## config.mk

```make
export PLATFORM = asap7
export DESIGN_NAME = mem_arbiter2
export DESIGN_NICKNAME = d
export VERILOG_FILES = /design/src/rtl/mem_arbiter2.sv
export SDC_FILE = /design/constraint.sdc
export NUM_CORES = 1
export LEC_CHECK = 0
export BUFFER_PORTS_ARGS = -buffer_cell BUFx2_ASAP7_75t_R
export CAP_MARGIN = 25
export CORE_MARGIN = 3
export CORE_UTILIZATION = 34
export CORNER = TC
export CTS_CLUSTER_DIAMETER = 40
export DETAILED_ROUTE_END_ITERATION = 10
export PLACE_DENSITY = 0.83
export SYNTH_ARGS = -nofsm -noshare
export SYNTH_HDL_FRONTEND = slang
export SYNTH_SLANG_ARGS = --single-unit
```

## constraint.sdc

```tcl
# times in ps, capacitances in fF
create_clock -name clk -period 260 [get_ports clk]
set_clock_uncertainty 10 [all_clocks]
set_input_delay 26 -clock clk [delete_from_list [all_inputs] [get_ports clk]]
set_output_delay 26 -clock clk [all_outputs]
set_load 10 [all_outputs]
```

## src/rtl/mem_arbiter2.sv

```systemverilog
// Two-port arbiter sharing one SRAM core interface; grants whole transactions and caps bursts.
// Define MEM_ARB_FIXED_PRIO_EN for fixed port0 priority; default build is round-robin.
module mem_arbiter2 #(
   parameter int ADDR_BITS = 22,
   parameter int MAX_BURST = 16
) (
   input  logic                 clk,
   input  logic                 rst_n,
   input  logic                 m0_cs,
   input  logic                 m0_we,
   input  logic [ADDR_BITS-1:2] m0_addr,
   input  logic [3:0]           m0_sel,
   input  logic                 m0_burst,
   input  logic [31:0]          m0_din,
   output logic [31:0]          m0_dout,
   output logic                 m0_busy,
   output logic                 m0_ack,
   input  logic                 m1_cs,
   input  logic                 m1_we,
   input  logic [ADDR_BITS-1:2] m1_addr,
   input  logic [3:0]           m1_sel,
   input  logic                 m1_burst,
   input  logic [31:0]          m1_din,
   output logic [31:0]          m1_dout,
   output logic                 m1_busy,
   output logic                 m1_ack,
   output logic                 mem_cs,
   output logic                 mem_we,
   output logic [3:0]           mem_sel,
   output logic                 mem_burst,
   output logic [ADDR_BITS-1:2] mem_addr,
   output logic [31:0]          mem_din,
   input  logic [31:0]          mem_dout,
   input  logic                 mem_busy,
   input  logic                 mem_ack,
   output logic [1:0]           owner
);

   typedef enum logic [1:0] {IDLE, OWN0, OWN1, DRAIN} state_t;

   localparam logic [7:0] BURST_LIM = 8'(MAX_BURST);

   state_t     state;
   logic [7:0] beat_cnt;
   logic       last_owner;
   logic       own0;
   logic       own1;
   logic       last_beat;
   logic       preempt0;
   logic       preempt1;
   logic       pick1;

   assign own0 = (state == OWN0);
   assign own1 = (state == OWN1);

   // The beat that brings the count to the limit is the last one before a forced hand-over.
   assign last_beat = mem_ack && (beat_cnt >= BURST_LIM - 8'd1);
   assign preempt1  = last_beat && m0_cs;

`ifdef MEM_ARB_FIXED_PRIO_EN
   assign pick1    = m1_cs && !m0_cs;
   assign preempt0 = 1'b0;
`else
   assign pick1    = m1_cs && (!m0_cs || !last_owner);
   assign preempt0 = last_beat && m1_cs;
`endif

   always_comb begin
      mem_cs    = 1'b0;
      mem_we    = 1'b0;
      mem_sel   = 4'b0000;
      mem_burst = 1'b0;
      mem_addr  = '0;
      mem_din   = 32'd0;
      if (own0) begin
         mem_cs    = m0_cs;
         mem_we    = m0_we;
         mem_sel   = m0_sel;
         mem_burst = m0_burst;
         mem_addr  = m0_addr;
         mem_din   = m0_din;
      end else if (own1) begin
         mem_cs    = m1_cs;
         mem_we    = m1_we;
         mem_sel   = m1_sel;
         mem_burst = m1_burst;
         mem_addr  = m1_addr;
         mem_din   = m1_din;
      end
   end

   assign m0_dout = mem_dout;
   assign m1_dout = mem_dout;
   assign m0_ack  = own0 && mem_ack;
   assign m1_ack  = own1 && mem_ack;
   assign m0_busy = !own0 || mem_busy;
   assign m1_busy = !own1 || mem_busy;

   always_ff @(posedge clk or negedge rst_n) begin
      if (!rst_n) begin
         state      <= IDLE;
         owner      <= 2'b00;
         beat_cnt   <= 8'd0;
         last_owner <= 1'b1;
      end else begin
         case (state)
            IDLE: begin
               if (!mem_busy && (m0_cs || m1_cs)) begin
                  last_owner <= pick1;
                  if (pick1) begin
                     state <= OWN1;
                     owner <= 2'b10;
                  end else begin
                     state <= OWN0;
                     owner <= 2'b01;
                  end
               end
            end
            OWN0, OWN1: begin
               if (mem_ack && (beat_cnt != BURST_LIM))
                  beat_cnt <= beat_cnt + 8'd1;
               if ((own0 && (!m0_cs || preempt0)) || (own1 && (!m1_cs || preempt1))) begin
                  state <= DRAIN;
                  owner <= 2'b00;
               end
            end
            DRAIN: begin
               // Owner change waits for the core to go idle so no beat straddles two owners.
               if (!mem_busy) begin
                  state    <= IDLE;
                  beat_cnt <= 8'd0;
               end
            end
            default: begin
               state <= IDLE;
               owner <= 2'b00;
            end
         endcase
      end
   end

endmodule

```

==> results of run 1 <==
## through the flow
stage	setup WS (ps)	area [µm²]	hold slack [ps]	cells	total power [mW]
final	-28.73	47.22	3.523	457	1.603
after floorplan	5.978	27.86	-10.67	250	1.000
after global routing	-34.79	47.22	5.063	457	1.645
after CTS	-27.14	47.08	4.591	457	1.601
after global placement	1.853	38.24	23.58	432	1.149
after detailed placement	-1.017	38.24	23.88	432	1.156
## kinds of logic (layout without fill, tap and decap cells)
logic type                count (synthesis)  count (layout)  synth area share (%)
buffers and inverters                    96             238                 25.00
DFF                                      13              13                 18.17
other                                     1              13                0.1613
xor gates and xnor gates                  4               4                 2.419
AOI/OAI and AO/OA                        76              76                 36.99
and+or+nand+nor                          48              49                 17.26
## layer usage
metal / global-route usage [%] / part of all wire, %
M7: 0 / 0
M6: 0.6434 / 0.68
M5: 5.707 / 12
M4: 8.141 / 20
M3: 14.09 / 38
M2: 13.14 / 28
## repair_timing
item,4_1_cts,5_1_grt
pin swaps,51,19
hold endpoints to repair,13,0
hold buffers,2,0
setup buffers,7,0
gates cloned,12,0
setup endpoints to repair,63,70
gates resized for setup,267,6
## final cells by class
type	count	area [µm²]	area share (%)
clock buffers	4	0.2916	0.6175
inverters	16	0.7436	1.575
multi-input cells	129	16.39	34.70
flip-flops and latches	13	4.928	10.44
well taps	64	1.866	3.952
tie cells	13	0.5686	1.204
repair buffers	218	22.44	47.51
## power breakdown
group	switching, mW	total [mW]	internal, mW
registers	0.0174	0.0865	0.0691
clock network	0.0192	0.0348	0.0156
logic	0.829	1.48	0.652
## layout by cell type, fill, tap and decap left out, drive strengths merged
cell type	n
BUF	222
AO22	59
INV	16
DFFASRHQN	13
TIEHI	13
AND3	12
OR3	10
AND2	6
AO21	5
NAND2	5
NOR2	4
OA211	4
OA21	3
XNOR2	3
OR2	3
AND4	3
OR4	2
AND5	2
XOR2	1
OR5	1
NOR3	1
AOI211	1
OAI21	1
AOI21	1
AO31	1
AOI22	1
## sequential cells by signal, summed over array words and instances, names as in the netlist
| signal | flops |
|---|---|
| last_owner | 1 |
| owner | 2 |
| state | 2 |
| beat_cnt | 8 |
## path summary, 6_finish.rpt
path	startpoint	endpoint	slack [ps]
worst max-delay path	state[1]$_DFFE_PN0P_	mem_addr[10]	-29
worst min register to register	owner[1]$_DFFE_PN0P_	owner[1]$_DFFE_PN0P_	48
worst min-delay path	rst_n	beat_cnt[7]$_DFFE_PN0P_	4
min in group clk	mem_busy	state[0]$_DFFE_PN0P_	13
worst max register to register	state[0]$_DFFE_PN0P_	beat_cnt[7]$_DFFE_PN0P_	-6
max in group asynchronous	rst_n	last_owner$_DFFE_PN1P_	194
## worst max-delay path, cell delays in order (launching register included)
cell	delay, ps
DFFASRHQNx1	74
BUFx3	31
AND2x6	29
BUFx6f	21
AO22x2	28
BUFx6f	24
==> impl_metrics.env, run 1 <==
export IMPL_slew_viol_final=0
export IMPL_hold_path_class="in2async"
export IMPL_port_buffers=186
export IMPL_grt_pass1_vias=3072
export IMPL_num_rows=32
export IMPL_die_y_um=14.93
export IMPL_area_growth_pct=74.14
export IMPL_wirelength_m2_um=461
export IMPL_synthArstFlopShare_pct=100.0
export IMPL_finalWorstSetupSlack_ps=-28.73
export IMPL_ys_flop_type="DFFASRHQNx1"
export IMPL_routabilityCongestion=0.5510
export IMPL_dr_wl_m3_um=623
export IMPL_clk_pin_slew_worst_paths_ps=25
export IMPL_synth_top_area_share_pct=19.62
export IMPL_critPathKind="reg2out"
export IMPL_ys_ff_latch=13
export IMPL_layout_nets=548
export IMPL_synth_most_common_cell="BUFx2"
export IMPL_min_period_over_period_pct=111.1
export IMPL_netlist_area_um2=27.12
export IMPL_syn_inst=238
export IMPL_maxSlewHeadroom_pct=81.07
export IMPL_synthTopCellsByArea="BUFx2, AO22x1, DFFASRHQNx1, AO22x2, AND3x1"
export IMPL_rsz0062_at_grt="true"
export IMPL_avgViaCountPerCell=6.939
export IMPL_cts_tree="built"
export IMPL_die_area_um2=222.9
export IMPL_root_buffer="BUFx2"
export IMPL_setup_tns_final_ps=-1533
export IMPL_power_density_nw_per_um2=33950
export IMPL_violations="setup timing"
export IMPL_core_area_um2=76.52
export IMPL_clockBufferDepth=2
export IMPL_synthTopCellsByCount="BUFx2, AO22x1, AO22x2"
export IMPL_grt_first_pass_wirelength_um=2213
export IMPL_max_cap_violations=0
export IMPL_start_util_pct=35.44
export IMPL_pin_count=283
export IMPL_fp_dieW_um=14.93
export IMPL_ys_seq_area_share_pct=18.17
export IMPL_wl_m4_um=326
export IMPL_grt_max_degree=22
export IMPL_drtAntennaViolNets=0
export IMPL_grt_remaining_overflow=0
export IMPL_cts_sinks=13
export IMPL_worstSetupStartpointType="flop"
export IMPL_vdd_ir_drop_max_v=0.007986
export IMPL_drc=0
export IMPL_num_fill_cells=366
export IMPL_routed_wl_um=1622
export IMPL_final_util_pct=61.72
export IMPL_path_max_fanout=5
export IMPL_routed_via_count=3171
export IMPL_hold_viol=0
export IMPL_drt_initial_drc_count=88
export IMPL_r2r_cells=6
export IMPL_worst_pin_slew_ps=60.59
export IMPL_wl_per_cell_um=3.549
export IMPL_htree_num_levels=1
export IMPL_cp_required_ps=224
export IMPL_clk_latency_ps=42
export IMPL_p_leak_nw=49.80
export IMPL_end_kind="output port"
export IMPL_status="finished, violations left"
export IMPL_max_freq_ghz=3.463
export IMPL_cts_buffers=3
export IMPL_dp_final_hpwl_um=1295
export IMPL_drtPass1Iterations=3
export IMPL_yosys_area_top_type="BUFx2"
export IMPL_drive_gt1_share_pct=78.37
export IMPL_ys_warn_count=1
export IMPL_worstPathArrival_ps=253
export IMPL_diodes=0
export IMPL_synth_cell_types=36
export IMPL_grt_usage_pct=8.278
export IMPL_finalSetupViolCount=64
export IMPL_min_period_ps=288.7
export IMPL_syn_avg_cell_area_um2=0.1139
No activity file was read; power rests on OpenSTA's default activity.
==> run 2: changes to the inputs <==
Clock period 260 ps to 310 ps, I/O delays scaled along.
==> run 2 against run 1 <==
Effect of this change:
- the run now ends clean
- final area is 15% lower
- clock power is 13% lower
- non-clock buffer count is 20 lower
- hold slack better by 4.1 ps
- global-route usage is 1.1 points lower
- sequential share of layout area is 1.8 points higher
- via count is 11% lower
- critical path depth stayed put
- register-to-register slack better by 19 ps
- final cell count is 4.6% lower
- die area stayed put
- first-iteration DRC count is 43% lower
==> impl_metrics.env, run 2 (synthesis results as in run 1) <==
export IMPL_path_max_fanout=58
export IMPL_die_y_um=14.93
export IMPL_routed_wl_um=1418
export IMPL_p_leak_nw=34.99
export IMPL_start_util_pct=35.44
export IMPL_max_cap_violations=0
export IMPL_layout_nets=527
export IMPL_die_area_um2=222.9
export IMPL_status="finished clean"
export IMPL_vdd_ir_drop_max_v=0.006156
export IMPL_drc=0
export IMPL_num_fill_cells=397
export IMPL_worst_pin_slew_ps=74.47
export IMPL_routed_via_count=2829
export IMPL_fp_dieW_um=14.93
export IMPL_wirelength_m2_um=366
export IMPL_drive_gt1_share_pct=69.09
export IMPL_min_period_ps=303.3
export IMPL_avgViaCountPerCell=6.489
export IMPL_worstPathArrival_ps=262
export IMPL_clockBufferDepth=2
export IMPL_final_util_pct=52.50
export IMPL_drtPass1Iterations=3
export IMPL_top_regs="beat_cnt (8), owner (2), state (2)"
export IMPL_port_buffers=186
export IMPL_hold_path_class="in2async"
export IMPL_drt_initial_drc_count=50
export IMPL_cp_required_ps=269
export IMPL_cpMaxStageDelayCell="DFFASRHQNx1"
export IMPL_routabilityCongestion=0.5626
export IMPL_cts_buffers=3
export IMPL_r2r_cells=6
export IMPL_max_freq_ghz=3.297
export IMPL_slew_viol_final=0
export IMPL_power_density_nw_per_um2=26270
export IMPL_clk_pin_slew_worst_paths_ps=27
export IMPL_setup_tns_final_ps=0
export IMPL_cts_tree="built"
export IMPL_htree_num_levels=1
export IMPL_grt_usage_pct=7.150
export IMPL_largest_reg_flops=8
export IMPL_core_area_um2=76.52
export IMPL_finalWorstSetupSlack_ps=6.700
export IMPL_grt_max_degree=59
export IMPL_diodes=0
export IMPL_worstPathCellList="BUFx6f, AND2x2, BUFx12f, AO22x2, BUFx4f"
export IMPL_area_growth_pct=48.12
export IMPL_grt_pass1_vias=2792
export IMPL_stdcell_area_um2=40.17
export IMPL_wl_per_cell_um=3.252
export IMPL_pin_count=283
export IMPL_end_kind="output port"
export IMPL_hold_viol=0
export IMPL_cpPeakStageDelay_ps=72
export IMPL_final_common_cell="BUFx2"
export IMPL_post_dp_cell_area_um2=37.69
export IMPL_drtAntennaViolNets=0
export IMPL_dr_wl_m3_um=508
export IMPL_maxSlewHeadroom_pct=76.73
export IMPL_mostFrequentLayoutCells="BUFx2, BUFx3, AO22x2"
export IMPL_cts_sinks=13
export IMPL_dp_final_hpwl_um=1251
export IMPL_num_rows=32
export IMPL_post_place_ws_ps=38.93
export IMPL_wl_m4_um=320
export IMPL_worstSetupStartpointType="flop"
export IMPL_topRoutingLayerUsed="M6"
export IMPL_grt_first_pass_wirelength_um=1918
export IMPL_finalSetupViolCount=0
export IMPL_root_buffer="BUFx2"
export IMPL_min_period_over_period_pct=97.84
export IMPL_clk_latency_ps=43
export IMPL_grt_remaining_overflow=0
export IMPL_rsz0062_at_grt="false"
export IMPL_critPathKind="reg2out"
export IMPL_regMostFlops="beat_cnt"
export IMPL_timing_hold_ws_ps=7.655
-- run 2: cell count changes in the layout (fill, tap and decap cells not counted), sizes merged --
cell | before | now
AND2 | 6 | 5
BUF | 222 | 202
-- run 2: power by group --
| group | switching (mW) | total [mW] | internal [mW] | leakage (nW) |
|---|---|---|---|---|
| combinational | 0.619 | 0.951 | 0.332 | 32.7 |
| sequential | 0.0160 | 0.0740 | 0.0579 | 2.02 |
| clock | 0.0172 | 0.0304 | 0.0131 | 0.273 |
| total | 0.653 | 1.06 | 0.403 | 35.0 |
-- run 2: final cells by class --
| cell class | count | area, µm² | area share, % |
|---|---|---|---|
| repair buffers | 198 | 16.18 | 40.29 |
| multi-input cells | 128 | 15.62 | 38.87 |
| flip-flops and latches | 13 | 4.928 | 12.27 |
| well taps | 64 | 1.866 | 4.646 |
| inverters | 16 | 0.7144 | 1.779 |
| tie cells | 13 | 0.5686 | 1.416 |
| clock buffers | 4 | 0.2916 | 0.7260 |
-- run 2: metrics by stage --
step / total power [mW] / instances
after floorplan: 0.8298 / 250
after global placement: 0.9430 / 426
after detailed placement: 0.9479 / 426
after CTS: 1.033 / 435
after global routing: 1.087 / 436
final: 1.055 / 436
-- run 2: critical path, delay by kind of cell, from the launching register on --
family	cells	cell delay [ps]
buf+inv	3	75
flops	1	72
compound gates	1	36
simple gates	1	22
-- run 2: per-layer routing --
| layer | GRT usage, % | vias to the layer above |
|---|---|---|
| M4 | 8.715 | 147 |
| M6 | 0.8847 | 0 |
| M7 | 0 | - |
| M3 | 11.07 | 272 |
| M5 | 5.654 | 42 |
| M1 | - | 1054 |
| M2 | 10.34 | 1314 |
-- run 2: path summary, 6_finish.rpt --
path                                           start                      end  slack (ps)
max in group asynchronous                      rst_n  beat_cnt[4]$_DFFE_PN0P_         227
worst min-delay path                           rst_n   last_owner$_DFFE_PN1P_           8
min in group clk                            mem_busy     state[0]$_DFFE_PN0P_          16
worst min register to register  owner[1]$_DFFE_PN0P_     owner[1]$_DFFE_PN0P_          49
worst max-delay path            state[0]$_DFFE_PN0P_               mem_din[5]           7
worst max register to register  state[0]$_DFFE_PN0P_  beat_cnt[7]$_DFFE_PN0P_          13
-- run 2: timing repair --
action	in CTS	in global routing
setup buffers	1	1
endpoints found under the setup margin	58	46
hold endpoints to repair	13	0
resized for setup	61	29
pin swaps	0	1
hold buffers	4	0
